The PDK used here is ASAP7 with modified .lib files: the timing, capacitance and power values were changed, while the .lef, .gds and wire RC files are unchanged. All results below are for the modified .lib, and differ from what the original PDK gives.

## src/rtl/combo_tracker.sv

```systemverilog
// combo_tracker: combo counter, milestone launch FSM and frame phase source
// for the combo sprite animator, clocked on frame_clk.
// Optional build macro: COMBO_BCD_EN adds a registered three-digit BCD mirror
// of combo_count on combo_bcd; when undefined combo_bcd is tied to zero.
module combo_tracker #(
  parameter int unsigned MILESTONE = 10,
  parameter int unsigned FRAME_DIV = 4
) (
  input  logic       frame_clk,
  input  logic       Reset,
  input  logic       hit,
  input  logic       miss,
  input  logic       keep_on,
  input  logic       audio_flag1,
  output logic       BallEN,
  output logic [3:0] frame,
  output logic [9:0] combo_count,
  output logic [9:0] max_combo,
  output logic       sfx_pulse,
  output logic [11:0] combo_bcd
);

  typedef enum logic [1:0] {IDLE, LAUNCH, ANIMATE, DRAIN} state_t;

  localparam logic [9:0] COMBO_MAX = 10'd999;
  localparam logic [5:0] MS_LAST   = 6'(MILESTONE - 1);
  localparam logic [7:0] DIV_LAST  = 8'(FRAME_DIV - 1);

  state_t     state, state_next;
  logic [5:0] ms_cnt, ms_next;
  logic       pending, pending_clr, milestone;
  logic [9:0] combo_next;
  logic [7:0] div_cnt, div_next;
  logic [3:0] frame_next;
  logic       af_q, af_d;

  // Combo and milestone next values; miss dominates a coincident hit
  always_comb begin
    combo_next = combo_count;
    ms_next    = ms_cnt;
    milestone  = 1'b0;
    if (miss) begin
      combo_next = '0;
      ms_next    = '0;
    end else if (hit) begin
      if (combo_count != COMBO_MAX)
        combo_next = combo_count + 10'd1;
      if (ms_cnt == MS_LAST) begin
        ms_next   = '0;
        milestone = 1'b1;
      end else begin
        ms_next = ms_cnt + 6'd1;
      end
    end
  end

  // Combo, best combo, milestone counter and pending launch flag
  always_ff @(posedge frame_clk) begin
    if (Reset) begin
      combo_count <= '0;
      max_combo   <= '0;
      ms_cnt      <= '0;
      pending     <= 1'b0;
    end else begin
      combo_count <= combo_next;
      if (combo_next > max_combo)
        max_combo <= combo_next;
      ms_cnt <= ms_next;
      // a milestone arriving as the FSM consumes pending is kept, not lost
      if (milestone)
        pending <= 1'b1;
      else if (pending_clr)
        pending <= 1'b0;
    end
  end

  // Launch FSM next state, frame phase and divider
  always_comb begin
    state_next  = state;
    frame_next  = '0;
    div_next    = '0;
    pending_clr = 1'b0;
    unique case (state)
      IDLE: begin
        if (pending) begin
          state_next  = LAUNCH;
          pending_clr = 1'b1;
        end
      end
      LAUNCH: begin
        if (keep_on)
          state_next = ANIMATE;
      end
      ANIMATE: begin
        if (!keep_on) begin
          state_next = DRAIN;
        end else if (div_cnt == DIV_LAST) begin
          div_next   = '0;
          frame_next = (frame == 4'hF) ? frame : frame + 4'd1;
        end else begin
          div_next   = div_cnt + 8'd1;
          frame_next = frame;
        end
      end
      DRAIN: state_next = IDLE;
      default: state_next = IDLE;
    endcase
  end

  // FSM state register; BallEN trails the LAUNCH state by one clock
  always_ff @(posedge frame_clk) begin
    if (Reset) begin
      state   <= IDLE;
      frame   <= '0;
      div_cnt <= '0;
      BallEN  <= 1'b0;
    end else begin
      state   <= state_next;
      frame   <= frame_next;
      div_cnt <= div_next;
      BallEN  <= (state == LAUNCH);
    end
  end

  // Audio flag is sampled once, then edge-detected against its delayed copy
  always_ff @(posedge frame_clk) begin
    if (Reset) begin
      af_q      <= 1'b0;
      af_d      <= 1'b0;
      sfx_pulse <= 1'b0;
    end else begin
      af_q      <= audio_flag1;
      af_d      <= af_q;
      sfx_pulse <= af_q & ~af_d;
    end
  end

`ifdef COMBO_BCD_EN
  logic [11:0] bcd_mirror, bcd_inc, bcd_q;

  // Decimal +1 on the mirror; only used below 999
  always_comb begin
    bcd_inc = bcd_mirror;
    if (bcd_mirror[3:0] != 4'd9) begin
      bcd_inc[3:0] = bcd_mirror[3:0] + 4'd1;
    end else begin
      bcd_inc[3:0] = 4'd0;
      if (bcd_mirror[7:4] != 4'd9) begin
        bcd_inc[7:4] = bcd_mirror[7:4] + 4'd1;
      end else begin
        bcd_inc[7:4]  = 4'd0;
        bcd_inc[11:8] = bcd_mirror[11:8] + 4'd1;
      end
    end
  end

  // BCD mirror tracks combo_count; output stage adds one clock of latency
  always_ff @(posedge frame_clk) begin
    if (Reset) begin
      bcd_mirror <= '0;
      bcd_q      <= '0;
    end else begin
      if (miss)
        bcd_mirror <= '0;
      else if (hit && bcd_mirror != 12'h999)
        bcd_mirror <= bcd_inc;
      bcd_q <= bcd_mirror;
    end
  end

  assign combo_bcd = bcd_q;
`else
  assign combo_bcd = '0;
`endif

endmodule

```

## config.mk

```make
export PLATFORM = asap7
export DESIGN_NAME = combo_tracker
export DESIGN_NICKNAME = d
export VERILOG_FILES = /design/src/rtl/combo_tracker.sv
export SDC_FILE = /design/constraint.sdc
export NUM_CORES = 1
export LEC_CHECK = 0
export BC_NLDM_LIB_FILES = /design/modified/asap7sc7p5t_AO_RVT_FF_nldm_211120.lib /design/modified/asap7sc7p5t_INVBUF_RVT_FF_nldm_220122.lib /design/modified/asap7sc7p5t_OA_RVT_FF_nldm_211120.lib /design/modified/asap7sc7p5t_SIMPLE_RVT_FF_nldm_211120.lib /design/modified/asap7sc7p5t_SEQ_RVT_FF_nldm_220123.lib
export BUFFER_PORTS_ARGS = -buffer_cell BUFx2_ASAP7_75t_R
export CORE_MARGIN = 1.2
export CORE_UTILIZATION = 35
export CORNER = BC
export CTS_BUF_LIST = BUFx8_ASAP7_75t_R
export CTS_CLUSTER_SIZE = 24
export DETAILED_ROUTE_END_ITERATION = 8
export HOLD_SLACK_MARGIN = 2.0
export PLACE_DENSITY_LB_ADDON = 0.25
export SLEW_MARGIN = 0
export SYNTH_ARGS = -nofsm -noshare
export SYNTH_HDL_FRONTEND = slang
export SYNTH_SLANG_ARGS = --single-unit
```

## constraint.sdc

```tcl
# times in ps, capacitances in fF
create_clock -name frame_clk -period 235 [get_ports frame_clk]
set_input_delay 0 -clock frame_clk [delete_from_list [all_inputs] [get_ports frame_clk]]
set_output_delay 0 -clock frame_clk [all_outputs]
set_load 1 [all_outputs]
```

## asap7_excerpts/config.mk

```make
# Excerpt of asap7/config.mk
# The design's config.mk overrides what is set with ?=.
export DONT_USE_CELLS          = *x1p*_ASAP7* *xp*_ASAP7*
export DONT_USE_CELLS          += SDF* ICG*
export IO_PLACER_H             ?= M4
export IO_PLACER_V             ?= M5
export PLACE_DENSITY ?= 0.60
export MIN_ROUTING_LAYER       ?= M2
export MIN_CLK_ROUTING_LAYER   ?= M4
export MAX_ROUTING_LAYER       ?= M7
```

## asap7_excerpts/tech.lef

```lef
# Excerpt of asap7/lef/asap7_tech_1x_201209.lef
LAYER M2
  TYPE ROUTING ;
  DIRECTION HORIZONTAL ;
  WIDTH 0.018 ;
  PITCH 0.045 0.036 ;
END M2
LAYER M3
  TYPE ROUTING ;
  DIRECTION VERTICAL ;
  PITCH 0.036 ;
  WIDTH 0.018 ;
END M3
LAYER M4
  TYPE ROUTING ;
  DIRECTION HORIZONTAL ;
  PITCH 0.048 ;
  WIDTH 0.024 ;
END M4
LAYER M5
  TYPE ROUTING ;
  DIRECTION VERTICAL ;
  PITCH 0.048 ;
  WIDTH 0.024 ;
END M5
LAYER M6
  TYPE ROUTING ;
  DIRECTION HORIZONTAL ;
  PITCH 0.064 ;
  WIDTH 0.032 ;
END M6
LAYER M7
  TYPE ROUTING ;
  DIRECTION VERTICAL ;
  PITCH 0.064 ;
  WIDTH 0.032 ;
  TYPE ROUTING ;
  DIRECTION VERTICAL ;
END M7
# Excerpt of asap7/lef/asap7sc7p5t_28_R_1x_220121a.lef
SITE asap7sc7p5t
  CLASS CORE ;
  SIZE 0.054 BY 0.270 ;
END asap7sc7p5t
```

## asap7_excerpts/setRC.tcl

```tcl
# Excerpt of asap7/setRC.tcl
# Resistance in kohm and capacitance in fF, per um of wire. Final timing uses extracted values instead.
set_layer_rc -layer M2 -resistance 4.62311E-02 -capacitance 1.84542E-01
set_layer_rc -layer M3 -resistance 3.63251E-02 -capacitance 1.53955E-01
set_layer_rc -layer M4 -resistance 2.03083E-02 -capacitance 1.89434E-01
set_layer_rc -layer M5 -resistance 1.93005E-02 -capacitance 1.71593E-01
set_layer_rc -layer M6 -resistance 1.18619E-02 -capacitance 1.76146E-01
set_layer_rc -layer M7 -resistance 1.25311E-02 -capacitance 1.47030E-01
set_wire_rc -signal -resistance 3.23151E-02 -capacitance 1.73323E-01
set_wire_rc -clock -resistance 5.13971E-02 -capacitance 1.44549E-01
```

## asap7_excerpts/modified/cells.lib

```liberty
/* Modified .lib (not the original ASAP7 values) */
/* Excerpt of the modified library that the flow read. Cells: for some kinds of gate, the type with
   the most total area after synthesis (run 1). Some cells of the worst setup path after layout (run
   1) are included. Some of that path's arcs have their delay table, with only the index points near
   the path's slews and loads. Where several tables fit an arc's edges, the slowest sets its delay;
   tables that set no delay on this path are left out. The other tables are samples, cut to their
   first index points. All files have the units and conditions of the first. Other cells, attributes
   and tables are omitted. */
/* /design/modified/asap7sc7p5t_AO_RVT_FF_nldm_211120.lib (modified) */
library (asap7sc7p5t_AO_RVT_FF_nldm_211120) {
  delay_model : table_lookup;
  capacitive_load_unit (1,ff);
  leakage_power_unit : "1pW";
  time_unit : "1ps";
  voltage_unit : "1V";
  input_threshold_pct_fall : 50;
  input_threshold_pct_rise : 50;
  nom_voltage : 0.77;
  output_threshold_pct_fall : 50;
  output_threshold_pct_rise : 50;
  slew_lower_threshold_pct_fall : 10;
  slew_lower_threshold_pct_rise : 10;
  slew_upper_threshold_pct_fall : 90;
  slew_upper_threshold_pct_rise : 90;
  lu_table_template (delay_template_7x7_x1) {
    variable_1 : input_net_transition;
    variable_2 : total_output_net_capacitance;
  }
  cell (AO21x1_ASAP7_75t_R) {
    area : 0.08748;
    leakage_power () {
      value : 61.5113;
    }
    pin (Y) {
      direction : output;
      function : "(A1 * A2) + (B)";
    }
    pin (A1) {
      direction : input;
      capacitance : 0.471206;
    }
    pin (A2) {
      direction : input;
      capacitance : 0.481971;
    }
    pin (B) {
      direction : input;
      capacitance : 0.482192;
    }
  }
  cell (AO22x2_ASAP7_75t_R) {
    area : 0.1458;
    pin (Y) {
      direction : output;
      function : "(A1 * A2) + (B1 * B2)";
      timing () {
        related_pin : "B2";
        timing_sense : positive_unate;
        timing_type : combinational;
        when : "(!A1 * A2 * B1)";
        cell_fall (delay_template_7x7_x1) {
          index_1 ("5, 10, 20");
          index_2 ("1.44, 2.88, 5.76");
          values ( \
            "13.4585, 15.314, 18.3728", \
            "14.5563, 16.2929, 19.3686", \
            "16.7188, 18.5622, 21.5227" \
          );
        }
      }
    }
    pin (A1) {
      direction : input;
      capacitance : 0.435255;
    }
    pin (A2) {
      direction : input;
      capacitance : 0.473057;
    }
    pin (B1) {
      direction : input;
      capacitance : 0.46313;
    }
    pin (B2) {
      direction : input;
      capacitance : 0.493062;
    }
  }
}
/* /design/modified/asap7sc7p5t_INVBUF_RVT_FF_nldm_220122.lib (modified) */
library (asap7sc7p5t_INVBUF_RVT_FF_nldm_211120) {
  lu_table_template (delay_template_7x7_x1) {
    variable_1 : input_net_transition;
    variable_2 : total_output_net_capacitance;
  }
  power_lut_template (power_template_7x7_x1) {
    variable_1 : input_transition_time;
    variable_2 : total_output_net_capacitance;
  }
  cell (BUFx2_ASAP7_75t_R) {
    area : 0.0729;
    leakage_power () {
      value : 84.3692;
    }
    pin (Y) {
      direction : output;
      function : "A";
      internal_power () {
        related_pin : "A";
        rise_power (power_template_7x7_x1) {
          index_1 ("5, 10, 20");
          index_2 ("1.44, 2.88, 5.76");
          values ( \
            "0.254597, 0.266216, 0.278547", \
            "0.246976, 0.257093, 0.268833", \
            "0.240506, 0.247574, 0.253862" \
          );
        }
      }
    }
    pin (A) {
      direction : input;
      capacitance : 0.444322;
    }
  }
  cell (BUFx3_ASAP7_75t_R) {
    area : 0.08748;
    pin (Y) {
      direction : output;
      function : "A";
      timing () {
        related_pin : "A";
        timing_sense : positive_unate;
        timing_type : combinational;
        cell_fall (delay_template_7x7_x1) {
          index_1 ("5, 10, 20");
          index_2 ("5.76, 11.52, 23.04");
          values ( \
            "13.3667, 17.2528, 24.6046", \
            "14.6694, 18.5571, 25.9199", \
            "17.1688, 21.0668, 28.4237" \
          );
        }
      }
    }
    pin (A) {
      direction : input;
      capacitance : 0.534005;
    }
  }
  cell (INVx1_ASAP7_75t_R) {
    area : 0.04374;
    leakage_power () {
      value : 41.7487;
    }
    pin (Y) {
      direction : output;
      function : "!A";
      timing () {
        related_pin : "A";
        timing_sense : negative_unate;
        timing_type : combinational;
        cell_rise (delay_template_7x7_x1) {
          index_1 ("5, 10, 20");
          index_2 ("0.72, 1.44, 2.88");
          values ( \
            "3.03736, 4.19227, 6.45377", \
            "3.90171, 5.17572, 7.42704", \
            "5.12494, 6.81721, 9.48384" \
          );
        }
      }
    }
    pin (A) {
      direction : input;
      capacitance : 0.512787;
    }
  }
}
/* /design/modified/asap7sc7p5t_OA_RVT_FF_nldm_211120.lib (modified) */
library (asap7sc7p5t_OA_RVT_FF_nldm_211120) {
  lu_table_template (delay_template_7x7_x1) {
    variable_1 : input_net_transition;
    variable_2 : total_output_net_capacitance;
  }
  cell (OAI21x1_ASAP7_75t_R) {
    area : 0.11664;
    leakage_power () {
      value : 61.355;
    }
    pin (Y) {
      direction : output;
      function : "(!A1 * !A2) + (!B)";
      timing () {
        related_pin : "A1";
        timing_sense : negative_unate;
        timing_type : combinational;
        cell_rise (delay_template_7x7_x1) {
          index_1 ("5, 10");
          index_2 ("0.72, 1.44");
          values ( \
            "4.49822, 5.62862", \
            "5.38642, 6.49909" \
          );
        }
      }
    }
    pin (A1) {
      direction : input;
      capacitance : 0.929407;
    }
    pin (A2) {
      direction : input;
      capacitance : 0.80919;
    }
    pin (B) {
      direction : input;
      capacitance : 1.03417;
    }
  }
}
/* /design/modified/asap7sc7p5t_SIMPLE_RVT_FF_nldm_211120.lib (modified) */
library (asap7sc7p5t_SIMPLE_RVT_FF_nldm_250407) {
  lu_table_template (delay_template_7x7) {
    variable_1 : input_net_transition;
    variable_2 : total_output_net_capacitance;
  }
  power_lut_template (power_template_7x7) {
    variable_1 : input_transition_time;
    variable_2 : total_output_net_capacitance;
  }
  cell (AND3x1_ASAP7_75t_R) {
    area : 0.08748;
    cell_leakage_power : 77.3788;
    leakage_power () {
      value : 77.3788;
    }
    pin (Y) {
      direction : output;
      function : "(A * B * C)";
      internal_power () {
        related_pin : "C";
        rise_power (power_template_7x7) {
          index_1 ("5, 10, 20");
          index_2 ("0.72, 1.44");
          values ( \
            "0.311427, 0.319885", \
            "0.302244, 0.310611", \
            "0.293724, 0.299197" \
          );
        }
      }
    }
    pin (A) {
      direction : input;
      capacitance : 0.594523;
    }
    pin (B) {
      direction : input;
      capacitance : 0.557327;
    }
    pin (C) {
      direction : input;
      capacitance : 0.587329;
    }
  }
  cell (AND5x1_ASAP7_75t_R) {
    area : 0.11664;
    pin (Y) {
      direction : output;
      function : "(A * B * C * D * E)";
      timing () {
        related_pin : "E";
        timing_sense : positive_unate;
        timing_type : combinational;
        cell_fall (delay_template_7x7) {
          index_1 ("10, 20");
          index_2 ("5.76, 11.52, 23.04");
          values ( \
            "26.6889, 38.4314, 61.6646", \
            "29.6492, 41.38, 64.6336" \
          );
        }
      }
    }
    pin (A) {
      direction : input;
      capacitance : 0.514861;
    }
    pin (B) {
      direction : input;
      capacitance : 0.474145;
    }
    pin (C) {
      direction : input;
      capacitance : 0.47286;
    }
    pin (D) {
      direction : input;
      capacitance : 0.472567;
    }
    pin (E) {
      direction : input;
      capacitance : 0.509969;
    }
  }
  cell (MAJx2_ASAP7_75t_R) {
    area : 0.13122;
    cell_leakage_power : 127.088;
    leakage_power () {
      value : 127.088;
    }
    pin (Y) {
      direction : output;
      function : "(A * B) + (A * C) + (B * C)";
      timing () {
        related_pin : "A";
        timing_sense : positive_unate;
        timing_type : combinational;
        cell_rise (delay_template_7x7) {
          index_1 ("5, 10, 20");
          index_2 ("1.44, 2.88, 5.76");
          values ( \
            "15.9085, 18.3698, 22.5803", \
            "17.2911, 19.7486, 23.9488", \
            "20.0262, 22.4763, 26.6668" \
          );
        }
      }
    }
    pin (A) {
      direction : input;
      capacitance : 0.574277;
    }
    pin (B) {
      direction : input;
      capacitance : 1.08811;
    }
    pin (C) {
      direction : input;
      capacitance : 0.937042;
    }
  }
  cell (NAND2x1_ASAP7_75t_R) {
    area : 0.08748;
    cell_leakage_power : 59.1485;
    leakage_power () {
      value : 59.1485;
    }
    pin (Y) {
      direction : output;
      function : "(!A) + (!B)";
      timing () {
        related_pin : "A";
        timing_sense : negative_unate;
        timing_type : combinational;
        cell_rise (delay_template_7x7) {
          index_1 ("5, 10");
          index_2 ("0.72, 1.44, 2.88");
          values ( \
            "4.88561, 6.14704, 8.59906", \
            "5.91821, 7.18717, 9.65588" \
          );
        }
      }
    }
    pin (A) {
      direction : input;
      capacitance : 1.01424;
    }
    pin (B) {
      direction : input;
      capacitance : 1.01572;
    }
  }
  cell (NOR2x1_ASAP7_75t_R) {
    area : 0.08748;
    cell_leakage_power : 54.13;
    leakage_power () {
      value : 54.13;
    }
    pin (Y) {
      direction : output;
      function : "(!A * !B)";
      timing () {
        related_pin : "A";
        timing_sense : negative_unate;
        timing_type : combinational;
        cell_rise (delay_template_7x7) {
          index_1 ("5, 10");
          index_2 ("0.72, 1.44, 2.88");
          values ( \
            "4.46188, 5.70414, 8.13384", \
            "5.26333, 6.54524, 8.9871" \
          );
        }
      }
    }
    pin (A) {
      direction : input;
      capacitance : 0.860658;
    }
    pin (B) {
      direction : input;
      capacitance : 0.87231;
    }
  }
  cell (OR3x1_ASAP7_75t_R) {
    area : 0.08748;
    cell_leakage_power : 72.0786;
    leakage_power () {
      value : 72.0786;
    }
    pin (Y) {
      direction : output;
      function : "(A) + (B) + (C)";
    }
    pin (A) {
      direction : input;
      capacitance : 0.594862;
    }
    pin (B) {
      direction : input;
      capacitance : 0.558;
    }
    pin (C) {
      direction : input;
      capacitance : 0.588104;
    }
  }
  cell (OR5x1_ASAP7_75t_R) {
    area : 0.11664;
    pin (Y) {
      direction : output;
      function : "(A) + (B) + (C) + (D) + (E)";
      timing () {
        related_pin : "E";
        timing_sense : positive_unate;
        timing_type : combinational;
        cell_fall (delay_template_7x7) {
          index_1 ("10, 20");
          index_2 ("1.44, 2.88");
          values ( \
            "30.8947, 35.386", \
            "32.1622, 36.6473" \
          );
        }
      }
    }
    pin (A) {
      direction : input;
      capacitance : 0.516279;
    }
    pin (B) {
      direction : input;
      capacitance : 0.475455;
    }
    pin (C) {
      direction : input;
      capacitance : 0.473631;
    }
    pin (D) {
      direction : input;
      capacitance : 0.474001;
    }
    pin (E) {
      direction : input;
      capacitance : 0.511101;
    }
  }
  cell (TIELOx1_ASAP7_75t_R) {
    area : 0.04374;
    cell_leakage_power : 1.24993;
    leakage_power () {
      value : 1.24993;
    }
    pin (L) {
      direction : output;
      function : "0";
    }
  }
  cell (XNOR2x1_ASAP7_75t_R) {
    area : 0.17496;
    pin (Y) {
      direction : output;
      function : "(A * B) + (!A * !B)";
      timing () {
        related_pin : "B";
        timing_sense : positive_unate;
        timing_type : combinational;
        when : "A";
        cell_fall (delay_template_7x7) {
          index_1 ("10, 20");
          index_2 ("2.88, 5.76");
          values ( \
            "19.374, 25.3237", \
            "22.3421, 28.3124" \
          );
        }
      }
    }
    pin (A) {
      direction : input;
      capacitance : 1.73166;
    }
    pin (B) {
      direction : input;
      capacitance : 1.75022;
    }
  }
  cell (XNOR2x2_ASAP7_75t_R) {
    area : 0.16038;
    cell_leakage_power : 160.54;
    leakage_power () {
      value : 160.54;
    }
    pin (Y) {
      direction : output;
      function : "(A * B) + (!A * !B)";
    }
    pin (A) {
      direction : input;
      capacitance : 1.11471;
    }
    pin (B) {
      direction : input;
      capacitance : 1.04477;
    }
  }
}
/* /design/modified/asap7sc7p5t_SEQ_RVT_FF_nldm_220123.lib (modified) */
library (asap7sc7p5t_SEQ_RVT_FF_nldm_220123) {
  lu_table_template (delay_template_7x7) {
    variable_1 : input_net_transition;
    variable_2 : total_output_net_capacitance;
  }
  power_lut_template (passive_power_template_7x1) {
    variable_1 : input_transition_time;
  }
  cell (DFFHQNx1_ASAP7_75t_R) {
    area : 0.2916;
    leakage_power () {
      value : 106.996;
    }
    pin (QN) {
      direction : output;
      function : "IQN";
      timing () {
        related_pin : "CLK";
        timing_sense : non_unate;
        timing_type : rising_edge;
        cell_fall (delay_template_7x7) {
          index_1 ("10, 20");
          index_2 ("1.44, 2.88");
          values ( \
            "26.122, 30.1665", \
            "28.0232, 32.0634" \
          );
        }
      }
    }
    pin (CLK) {
      direction : input;
      capacitance : 0.52201;
      internal_power () {
        when : "(!D * !QN)";
        fall_power (passive_power_template_7x1) {
          index_1 ("5, 10, 20");
          values ( \
            "0.781034, 0.774729, 0.769118" \
          );
        }
      }
    }
    pin (D) {
      direction : input;
      capacitance : 0.62135;
    }
    ff (IQN,IQNN) {
      clocked_on : "CLK";
      next_state : "!D";
    }
  }
}
```

(results with the modified .lib)
After elaboration in Yosys (flattened, before gate mapping)
Index checks and enable logic that the tools add are counted.
- register bits: 45
- latch bits: 0
- memory bits (writable): 0
- ROM bits: 0
- input bits: 6
- word-level logic and storage cells: 53
- memories: 0
- $add $sub $neg: 4
- multipliers: 0
- divide/modulo/power cells: 0
- $lt $le $gt $ge: 1
- equality and inequality tests: 10
- shifts and indexed selects: 0
- muxes and demuxes: 15
- bitwise operators: 5
- reduce and logical (&&, ||, !) cells: 7
- operator list (operator ; count):
    10-bit 2-to-1 mux ; 3
    10-bit by 1-bit adder with 10-bit output (second input constant) ; 1
    10-bit greater-than comparator ; 1
    10-bit != test (second input constant) ; 1
    8-bit by 1-bit adder with 8-bit output (second input constant) ; 1
    8-bit by 2-bit == test with 1-bit output (second input constant) ; 1
    2-bit case mux with 4 select lines ; 1
    1-bit 2-to-1 mux ; 7
    6-bit by 1-bit adder with 6-bit output (second input constant) ; 1
    6-bit by 4-bit == test with 1-bit output (second input constant) ; 1
    2-bit 2-to-1 mux ; 3
    6-bit 2-to-1 mux ; 1
    2-bit != test (second input constant) ; 3
    4-bit by 1-bit adder with 4-bit output (second input constant) ; 1
    2-bit == test (second input constant) ; 2
    4-bit == test (second input constant) ; 1
    1-bit NOT ; 4
    4-bit OR reduction ; 1
    3-bit AND reduction ; 1
    3-bit OR reduction ; 1
    2-bit by 1-bit == test with 1-bit output (second input constant) ; 1
    2-bit zero test ; 1
    2-bit AND reduction ; 1
    2-bit nonzero test ; 1
    other kinds (2) ; 2

Longest topological paths before layout
Gate-level depths: netlist (run 1).
- depth after elaboration: 5
- mapped depth: 10
- depth with buffers taken out: 8

Worst setup path after synthesis (run 1)
OpenSTA, ideal clock, no wires.
- kind: flip-flop to flip-flop
- start point: register combo_count[5]
- end point: register max_combo[9]
- setup time: 10.4 ps
- data arrival time: 208.9 ps
- data required time: 224.6 ps
- path slack: 15.7 ps
- cell stages (with the launch flop): 11
- path buffers: 2
- cell sequence: DFFHQNx1 BUFx6f OR4x1 OR5x1 XNOR2x1 OR3x1 AO22x2 OR5x1 BUFx6f NAND3x2 AO21x2
- word-level cells in the longest chain between the ends: 5
- RTL lines (item ; line ; source):
    from (decl) ; 17 ; output logic [9:0] combo_count,
    from (signal assigned) ; 65 ; combo_count <= combo_next;
    10-bit by 1-bit adder with 10-bit output / 10-bit != test (equally long branches) ; 47, 46 ;
    10-bit 2-to-1 mux ; 46 ; if (combo_count != COMBO_MAX)
    10-bit 2-to-1 mux * ; 45 ; end else if (hit) begin
    10-bit 2-to-1 mux * ; 42 ; if (miss) begin
    10-bit greater-than comparator ; 66 ; if (combo_next > max_combo)
    to (signal assigned) ; 67 ; max_combo <= combo_next;
    to (decl) ; 18 ; output logic [9:0] max_combo,
Mark *: on every way between the ends. The rest lies on a longest branch, timed or not.
A chain may end at the register's enable or synchronous reset.

Worst setup path in the final report (run 1)
- start point: register combo_count[5]
- end point: register max_combo[4]
Same word-level chain as after synthesis.

Use of the excerpt's cells after synthesis (run 1)
- instances and area (cell type ; count ; area of all instances (um^2)):
    DFFHQNx1 ; 45 ; 13.122
    AND3x1 ; 23 ; 2.012
    BUFx2 ; 23 ; 1.677
    INVx1 ; 35 ; 1.531
    AND5x1 ; 11 ; 1.283
    OR3x1 ; 14 ; 1.225
    AO21x1 ; 12 ; 1.050
    NAND2x1 ; 12 ; 1.050
    OR5x1 ; 9 ; 1.050
    NOR2x1 ; 11 ; 0.962
    OAI21x1 ; 6 ; 0.700
    XNOR2x2 ; 4 ; 0.642
    XNOR2x1 ; 2 ; 0.350
    MAJx2 ; 2 ; 0.262
    AO22x2 ; 1 ; 0.146
    TIELOx1 ; 1 ; 0.044
    types not in the excerpt (17) ; 79 ; 9.098
    all cells ; 290 ; 36.202

Cell delays on the worst setup path of the routed design (run 1)
With extracted wires. A load is pins plus wire; the timer also models wire resistance, so a delay can differ from the table's value at that load.
- kind: flip-flop to flip-flop
- launch clock arrival: 29.4 ps
- arcs (cell type ; timing arc ; edges ; input wire delay (ps) ; slew at the input (ps) ; load (fF) ; cell delay (ps)):
    DFFHQNx1 ; CLK to QN ; rise to fall ; 0.0 ; 11.6 ; 2.59 ; 29.5
    OR4x1 ; C to Y ; fall to fall ; 0.4 ; 16.8 ; 2.02 ; 27.6
    OR5x1 ; E to Y ; fall to fall ; 0.3 ; 14.9 ; 1.93 ; 33.0
    XNOR2x1 ; B to Y ; fall to fall ; 0.2 ; 16.0 ; 3.15 ; 21.6
    OR3x1 ; C to Y ; fall to fall ; 0.4 ; 19.9 ; 1.64 ; 22.1
    AO22x2 ; B2 to Y ; fall to fall ; 0.1 ; 12.1 ; 1.69 ; 15.2
    OR5x1 ; A to Y ; fall to fall ; 0.2 ; 6.8 ; 0.60 ; 21.4
    BUFx3 ; A to Y ; fall to fall ; 0.0 ; 9.1 ; 8.96 ; 16.1
    AND5x1 ; E to Y ; fall to fall ; 1.1 ; 16.0 ; 0.67 ; 18.1
    AO21x2 ; B to Y ; fall to fall ; 0.1 ; 5.7 ; 0.68 ; 12.6
- data arrival time: 249.3 ps
- data required time: 260.6 ps
- path slack: 11.3 ps

(results with the modified .lib)
==> results.cfg, run 1 <==
[outcome]
run_status = finished, final reports clean

[power_and_ir_drop]
power.sequential.fraction_pct = 54.9
power.share.switching_pct = 22.19
powerDensity_nw_per_um2 = 13600
total_leakage_power_nw = 24.37
internal_power_mw = 0.4437
vdd_drop_max_uv = 4437
pwr-share-comb_pct = 5.8
switchingPower_mw = 0.1266
p_clk_share_pct = 39.3

[yosys]
synth_area_per_cell_um2 = 0.1248
postSynthCellCount = 290
yosysSeqAreaShare_pct = 36.25
synth-async-reset-ratio_pct = 0
synth_area_um2 = 36.20
postSynth.topFlopCell = DFFHQNx1
synth_cell_type_count = 33
yosys_register_bits = 45
yosys_warnings = 1

[min_path]
worst_min_path_class = input pin to flop
whs_path_depth = 4
endpoint_of_the_worst_hold_path = frame[3]
min_from = keep_on

[floorplan]
dieWidth_um = 12.57
io_pins = 44
design.die.area_um2 = 158.0
die-height_um = 12.57
core_region_area_um2 = 100.9
initial_core_util_pct = 35.89
rows = 37

[clock_network]
root_buffer = BUFx8
clkLatencyLatePin_ps = 30
cts_buffers = 5
clock_tree_from_tritoncts = done
cts.repair.resized = 0
cts.path.max_buffers = 2
cts.sink_count = 45
post_cts_setup_inserts = 0
cts-hold-fix-buffers = 13
htree_levels = 2
cts.clk_slew.worst_paths_ps = 12

[detailed_routing]
via_count = 2710
firstDrtPassIters = 4
routed_wl_um = 727
detail_route.iter0.violations = 90
antenna_left = 0
detail_route.vias_per_cell = 6.642
final_routed_drc_violation_total = 0
wl_per_cell_um = 1.782

[place]
post-place-ws_ps = 11.44
total_of_buffers_placed_on_input_and_output_ports = 31
post-dp-hpwl_um = 547.9
post_dp_cell_area_um2 = 39.60
gp_routability_congestion = 0.5394
post-place-cells = 387

[timing]
clock_skew_after_layout_ps = 1.931
worstMarginPinSlew_ps = 53.71
final_hold_viol_count = 0
worst_hold_slack_ps = 4.622
layout_min_cycle_time_ps = 223.7
slew_viol_final = 0
timing.fmax_mhz = 4470
final.period_utilization_pct = 95.19
worst_slack_ps = 11.30
report.final.setup_viol = 0
fin_tns_setup_ps = 0
setup_repair_after_global_routing_missed_its_margin = false
worst_slew_margin_rel_pct = 83.22

[cells_and_area]
instances_no_fill = 408
nets = 339
syn_to_final_growth_pct = 15.87
design_area_um2 = 41.95
number_of_inserted_diodes = 0
final_layout_size_suffix_gt1_share_pct = 34.13

[worst_setup_path]
crit_required_ps = 261
setup.worst_path.class = flop to flop
crit-reg2reg-launch = combo_count[5]
cp.arrival_ps = 249
crit_path_end_kind = flop
r2r_path_end = max_combo[4]
reg2reg_slack_ps = 11
start_kind = flop
timing.critical_path.fanout_max = 11
worst-r2r-cell-count = 9

[job]
timing.max_cap.violations = 0

[grt]
grt_util_all_layers_pct = 5.449
vias_in_the_first_global_route = 2429
maximum_number_of_pins_on_one_net_before_global_route_repair = 21
grt_first_pass_wirelength_um = 1142
gr-total-overflow = 0
## Yosys cell counts, types with 6 or more instances
cell      instances  area [µm²]
OR2x2             7      0.6124
BUFx2            23       1.677
NOR2x1           11      0.9623
OAI21x1           6      0.6998
OR5x1             9       1.050
NAND2x1          12       1.050
INVx1            35       1.531
OA21x2            6      0.6124
DFFHQNx1         45       13.12
AND3x1           23       2.012
AND5x1           11       1.283
AO21x2            9      0.9185
OR3x1            14       1.225
AND2x2           17       1.487
OR4x1            10       1.021
AO21x1           12       1.050
## flip-flops by register name (all words and copies together), names as in the netlist
signal / count
frame: 4
ms_cnt: 6
af_q: 1
state: 2
max_combo: 10
combo_count: 10
af_d: 1
div_cnt: 8
sfx_pulse: 1
BallEN: 1
pending: 1
## power groups by stage
stage / Sequential (mW) / Combinational (mW) / Clock, mW
after floorplan: 0.323 / 0.0275 / 0
after global placement: 0.322 / 0.0282 / 0
after detailed placement: 0.322 / 0.0282 / 0
after CTS: 0.313 / 0.0328 / 0.228
after global routing: 0.313 / 0.0348 / 0.235
final: 0.313 / 0.0330 / 0.224
## layer usage
metal | GRT usage [%] | wire (µm)
M2 | 12.74 | 288
M6 | 0 | 0
M4 | 1.744 | 69
M3 | 10.45 | 345
M7 | 0 | 0
M5 | 1.568 | 23
## kinds of logic (layout without fill, tap and decap cells)
family,Yosys count,in the layout,share of synthesized area (%)
AND/OR/NAND/NOR,122,122,32.82
buffers and inverters,61,94,10.07
AO/OA/AOI/OAI,49,49,15.51
flip-flops,45,45,36.25
XOR/XNOR,10,10,4.511
adder cells (fa/ha/maj),2,2,0.7249
other,1,12,0.1208
## cells in the final DEF (no fill, tap or decap), types with 7 or more instances in the layout
| cell | n |
|---|---|
| AO21x2 | 9 |
| DFFHQNx1 | 45 |
| AND2x2 | 17 |
| AND5x1 | 11 |
| INVx1 | 35 |
| NOR2x1 | 11 |
| OR3x1 | 14 |
| BUFx2 | 44 |
| TIELOx1 | 12 |
| OR5x1 | 9 |
| BUFx3 | 7 |
| AND3x1 | 23 |
| AO21x1 | 12 |
| OR2x2 | 7 |
| OR4x1 | 10 |
| NAND2x1 | 12 |
## how the worst max path moves through the flow
stage / from / endpoint / cells after the start
after floorplan: combo_count[5] / max_combo[9] / 10
after global placement: combo_count[5] / max_combo[9] / 9
after detailed placement: combo_count[7] / max_combo[9] / 9
after CTS: combo_count[7] / max_combo[7] / 9
after global routing: combo_count[7] / max_combo[7] / 9
final: combo_count[5] / max_combo[4] / 9
## metrics by stage
step	utilization, %	total power [mW]
2_1_floorplan	-	0.3501
3_3_place_gp	39.25	0.3506
3_5_place_dp	39.25	0.3506
4_1_cts	41.58	0.5743
5_1_grt	41.58	0.5827
6_report	41.58	0.5703
## layout make-up
cell class / count / area [µm²]
flip-flops and latches: 45 / 13.12
multi-input cells: 183 / 19.39
well taps: 74 / 2.158
clock buffers: 5 / 0.8748
clock inverters: 3 / 0.5249
inverters: 35 / 1.531
fillers: 535 / 58.93
tie cells: 12 / 0.5249
repair buffers: 51 / 3.820
## worst max-delay path, stage by stage, from the launching register on
cell      delay (ps)
DFFHQNx1          29
OR4x1             28
OR5x1             33
XNOR2x1           22
OR3x1             22
AO22x2            15
OR5x1             21
BUFx3             16
AND5x1            18
AO21x2            13
No activity file was read; power rests on OpenSTA's default activity.
==> run 2: changes to the inputs <==
--- a/config.mk
+++ b/config.mk
@@ -8,11 +8,12 @@
 export BC_NLDM_LIB_FILES = /design/modified/asap7sc7p5t_AO_RVT_FF_nldm_211120.lib /design/modified/asap7sc7p5t_INVBUF_RVT_FF_nldm_220122.lib /design/modified/asap7sc7p5t_OA_RVT_FF_nldm_211120.lib /design/modified/asap7sc7p5t_SIMPLE_RVT_FF_nldm_211120.lib /design/modified/asap7sc7p5t_SEQ_RVT_FF_nldm_220123.lib
 export BUFFER_PORTS_ARGS = -buffer_cell BUFx2_ASAP7_75t_R
 export CORE_MARGIN = 1.2
-export CORE_UTILIZATION = 35
+export CORE_UTILIZATION = 45
 export CORNER = BC
 export CTS_BUF_LIST = BUFx8_ASAP7_75t_R
 export CTS_CLUSTER_SIZE = 24
 export DETAILED_ROUTE_END_ITERATION = 8
+export GPL_TIMING_DRIVEN = 0
 export HOLD_SLACK_MARGIN = 2.0
 export PLACE_DENSITY_LB_ADDON = 0.25
 export SLEW_MARGIN = 0
(results with the modified .lib)
==> run 2 against run 1 <==
Compared with the run above: combinational power grew 19%; worst setup slack worse by 7.2 ps; power rose by 0.59%; largest power group unchanged; core utilization increased by 14 points; die area fell by 18%; global-route usage up 1.3 points; final area grew 2.0%; worst hold slack better by 0.29 ps; clock skew down 0.070 ps; maximum frequency fell by 3.1%; critical path type unchanged; non-clock buffer count increased by 15.
==> results.cfg, run 2 (synthesis gave the netlist of run 1 again) <==
[cells_and_area]
final_util_pct = 55.59
nets = 354
number_of_inserted_diodes = 0
layout.cells.most_common_list = BUFx2, DFFHQNx1, INVx1
mostFrequentLayoutCell = BUFx2
top_regs = combo_count x10, max_combo x10, div_cnt x8
final_layout_size_suffix_gt1_share_pct = 36.68
syn_to_final_growth_pct = 18.20
nFillCells = 426

[timing]
worst_slew_margin_rel_pct = 89.83
setup_repair_after_global_routing_missed_its_margin = false
clock_skew_after_layout_ps = 1.861
fin_tns_setup_ps = 0
report.final.setup_viol = 0
worstMarginPinSlew_ps = 32.54
layout_min_cycle_time_ps = 231.0
final_hold_viol_count = 0
final.period_utilization_pct = 98.28
slew_viol_final = 0
timing.fmax_mhz = 4330

[clock_network]
clkLatencyLatePin_ps = 30
root_buffer = BUFx8
cts.sink_count = 45
clock_tree_from_tritoncts = done
cts.clk_slew.worst_paths_ps = 12
cts.path.max_buffers = 2
post_cts_setup_inserts = 0
htree_levels = 2
cts_buffers = 5

[grt]
vias_in_the_first_global_route = 2559
maximum_number_of_pins_on_one_net_before_global_route_repair = 15
grt_first_pass_wirelength_um = 1125
grt_util_all_layers_pct = 6.770
gr-total-overflow = 0

[floorplan]
core_region_area_um2 = 76.98
io_pins = 44
initial_core_util_pct = 47.03
die-height_um = 11.37
design.die.area_um2 = 129.3
dieWidth_um = 11.37
rows = 32

[min_path]
min_from = keep_on
worst_min_path_class = input pin to flop
endpoint_of_the_worst_hold_path = frame[3]
whs_path_depth = 4

[detailed_routing]
wl_m2_um = 279
wl_per_cell_um = 1.731
m4_wirelength_um = 66
route.top_layer_used = M5
m3WireLength_um = 340
firstDrtPassIters = 3
routed_wl_um = 715
via_count = 2763
detail_route.vias_per_cell = 6.690
antenna_left = 0
detail_route.iter0.violations = 134
final_routed_drc_violation_total = 0

[place]
post-dp-hpwl_um = 520.4
total_of_buffers_placed_on_input_and_output_ports = 30
gp_routability_congestion = 0.5288

[worst_setup_path]
timing.critical_path.fanout_max = 10
setup.worst_path.class = flop to flop
r2r_path_end = max_combo[3]
crit_chain = OR4x1, OR5x1, OA211x2, OR4x1, MAJx2, OR5x1, BUFx6f, AND5x1, AO21x2
critPathMaxStageDelay_ps = 33
start_kind = flop
crit-reg2reg-launch = combo_count[8]
cp.arrival_ps = 257
worst-r2r-cell-count = 9
reg2reg_slack_ps = 4
crit_required_ps = 261
crit_path_end_kind = flop
crit_path_top_delay_cell = DFFHQNx1

[power_and_ir_drop]
powerDensity_nw_per_um2 = 13410
total_leakage_power_nw = 25.43
vdd_drop_max_uv = 4677

[outcome]
run_status = finished, final reports clean

[job]
timing.max_cap.violations = 0
-- run 2: cell types whose count changed in the layout (fill, tap and decap cells not counted) --
cell          previous run  this run
INVx4                    0         1
INVx5                    1         0
BUFx3                    7         0
BUFx6f                   0         3
CKINVDCx5p33             0         1
INVx1                   35        36
INVx3                    1         0
CKINVDCx6p67             1         0
BUFx2                   44        63
-- run 2: timing repair --
action	4_1_cts	5_1_grt
hold buffers	10	0
setup endpoints to repair	0	1
resized for setup	0	0
hold endpoints to repair	18	0
-- run 2: worst max path at each step --
stage	start	endpoint	slack [ps]
finish	combo_count[8]	max_combo[3]	4
global route	combo_count[5]	max_combo[6]	0.4
CTS	combo_count[5]	max_combo[6]	6
detailed placement	combo_count[5]	max_combo[9]	4
global placement	combo_count[5]	max_combo[9]	5
floorplan	combo_count[5]	max_combo[9]	16
-- run 2: area by class of cell --
class | count | area, µm² | area share (%)
buffer | 26 | 2.114 | 4.940
clock buffer | 5 | 0.8748 | 2.044
clock inverter | 3 | 0.4520 | 1.056
inverter | 35 | 1.531 | 3.578
multi-input combinational | 183 | 19.39 | 45.32
sequential | 45 | 13.12 | 30.66
tap | 64 | 1.866 | 4.361
tie | 12 | 0.5249 | 1.227
timing repair buffer | 40 | 2.916 | 6.814
-- run 2: stage by stage --
step | setup WS, ps | area, µm² | total power [mW] | cells | hold slack [ps]
floorplan | 15.67 | 36.68 | 0.3501 | 301 | 3.319
global placement | 4.929 | 40.74 | 0.3579 | 395 | 11.99
detailed placement | 3.882 | 40.74 | 0.3580 | 395 | 12.08
CTS | 6.180 | 42.79 | 0.5742 | 413 | 5.058
global route | 0.3716 | 42.79 | 0.5839 | 413 | 5.868
finish | 4.049 | 42.79 | 0.5736 | 413 | 4.909
-- run 2: power by group --
part	switching, mW	internal, mW	total, mW
clock	0.105	0.116	0.221
sequential	0.00121	0.312	0.313
combinational	0.0206	0.0187	0.0394
-- run 2: per-layer routing --
| layer | vias to the layer above | global-route usage (%) |
|---|---|---|
| M1 | 1103 | - |
| M2 | 1489 | 15.00 |
| M3 | 140 | 13.45 |
| M4 | 31 | 2.381 |
| M5 | 0 | 2.104 |
| M6 | 0 | 0 |
| M7 | - | 0 |
-- run 2: worst max-delay path, delay by kind of cell, from the launching register on --
kind | cells | cell delay [ps]
buffers and inverters | 1 | 14
DFF | 1 | 33
adders and majority gates | 1 | 18
AOI/OAI and AO/OA | 2 | 27
and+or+nand+nor | 5 | 131
==> run 3: changes to the inputs <==
==> constraint.sdc (replaced) <==
# times in ps, capacitances in fF
create_clock -name frame_clk -period 235 [get_ports frame_clk]
set_input_delay 35.25 -clock frame_clk [delete_from_list [all_inputs] [get_ports frame_clk]]
set_output_delay 35.25 -clock frame_clk [all_outputs]
set_load 1 [all_outputs]
(results with the modified .lib)
==> run 3 against run 2 <==
Compared with the run above: cell count decreased by 2.4%; sequential power is essentially flat; sequential share of layout area up 0.53 points; critical endpoint unchanged; largest power group unchanged.
==> results.cfg, run 3 (synthesis gave the netlist of run 1 again) <==
[floorplan]
design.die.area_um2 = 129.3
die-height_um = 11.37
dieWidth_um = 11.37
initial_core_util_pct = 47.03
core_region_area_um2 = 76.98
rows = 32
io_pins = 44

[place]
gp_routability_congestion = 0.5288
post-dp-hpwl_um = 520.4
post-place-cells = 395
total_of_buffers_placed_on_input_and_output_ports = 30

[grt]
grt_first_pass_wirelength_um = 1108
maximum_number_of_pins_on_one_net_before_global_route_repair = 15
gr-total-overflow = 0
vias_in_the_first_global_route = 2517
grt_util_all_layers_pct = 6.692

[timing]
final_hold_viol_count = 0
clock_skew_after_layout_ps = 1.716
layout_min_cycle_time_ps = 231.1
setup_repair_after_global_routing_missed_its_margin = false
report.final.setup_viol = 0
worst_slew_margin_rel_pct = 90.13
slew_viol_final = 0
timing.fmax_mhz = 4327
final.period_utilization_pct = 98.35
worstMarginPinSlew_ps = 31.60

[worst_setup_path]
crit-reg2reg-launch = combo_count[8]
r2r_path_end = max_combo[3]
reg2reg_slack_ps = 4
start_kind = flop
timing.critical_path.fanout_max = 10
setup.worst_path.class = flop to flop
critical_path.endpoint = max_combo[3]
crit_start = combo_count[8]
cp.arrival_ps = 257
crit_path_end_kind = flop
worst-r2r-cell-count = 9
crit_required_ps = 261

[detailed_routing]
wl_per_cell_um = 1.744
detail_route.iter0.violations = 122
routed_wl_um = 703
final_routed_drc_violation_total = 0
via_count = 2736
antenna_left = 0
firstDrtPassIters = 2
detail_route.vias_per_cell = 6.789

[outcome]
run_status = finished, final reports clean

[cells_and_area]
layout.cells.most_common_list = BUFx2, DFFHQNx1, INVx1
instances_no_fill = 403
number_of_inserted_diodes = 0
syn_to_final_growth_pct = 16.19
final_util_pct = 54.64
mostFrequentLayoutCell = BUFx2
nets = 344
final_layout_size_suffix_gt1_share_pct = 34.81
top_regs = combo_count x10, max_combo x10, div_cnt x8

[power_and_ir_drop]
total_leakage_power_nw = 25.00
powerDensity_nw_per_um2 = 13550
p_total_mw = 0.5700
vdd_drop_max_uv = 4666

[clock_network]
cts.path.max_buffers = 2
htree_levels = 2
root_buffer = BUFx8
post_cts_setup_inserts = 0
cts_buffers = 5
cts.sink_count = 45
clock_tree_from_tritoncts = done
cts-hold-fix-buffers = 0
cts.repair.resized = 0
cts.clk_slew.worst_paths_ps = 12
clkLatencyLatePin_ps = 30

[min_path]
worst_min_path_class = input pin to flop

[job]
timing.max_cap.violations = 0
==> run 3: cell count changes in the layout (fill, tap and decap cells not counted), sizes merged <==
cell,change
BUF,-10
==> run 3: critical path, cell delays in order, from the launching register on <==
cell	delay, ps
DFFHQNx1	33
OR4x1	29
OR5x1	32
OA211x2	15
OR4x1	23
MAJx2	18
OR5x1	31
BUFx6f	14
AND5x1	16
AO21x2	13
==> run 3: per-layer routing <==
layer  track usage, %  wire, µm  up-vias
M1                  -         -     1083
M2              14.79       271     1467
M3              13.26       330      157
M4              2.413        71       29
M5              2.104        28        0
M6                  0         0        0
M7                  0         0        -
==> run 3: area by class of cell <==
| cell class | count | area, µm² |
|---|---|---|
| fill | 426 | 34.92 |
| multi-input combinational | 183 | 19.39 |
| sequential | 45 | 13.12 |
| timing repair buffer | 30 | 2.187 |
| buffer | 26 | 2.114 |
| tap | 64 | 1.866 |
| inverter | 35 | 1.531 |
| clock buffer | 5 | 0.8748 |
| tie | 12 | 0.5249 |
| clock inverter | 3 | 0.4520 |
==> run 3: worst min path at each step <==
stage                      end   startpoint  depth (start not counted)
after global placement    af_d         af_q                          1
final                     af_d        Reset                          2
after floorplan           af_d         af_q                          1
after detailed placement  af_d         af_q                          1
after CTS                 af_d        Reset                          2
after global routing      af_q  audio_flag1                          2
==> run 3: per-stage QoR <==
stage | hold WS (ps) | TNS [ps] | setup slack, ps | instance area, µm²
finish | 16.30 | 0 | 3.889 | 42.06
CTS | 16.23 | 0 | 6.180 | 42.06
floorplan | 21.48 | 0 | 15.67 | 36.68
detailed placement | 22.65 | -12.82 | -2.362 | 40.74
global placement | 21.79 | -6.857 | -1.686 | 40.74
global route | 16.39 | 0 | 0.3716 | 42.06
==> run 3: power by group <==
part | leakage (nW) | internal, mW | switching (mW)
sequential | 5.26 | 0.312 | 0.00122
combinational | 18.8 | 0.0157 | 0.0199
clock | 0.963 | 0.116 | 0.105
total | 25.0 | 0.444 | 0.126
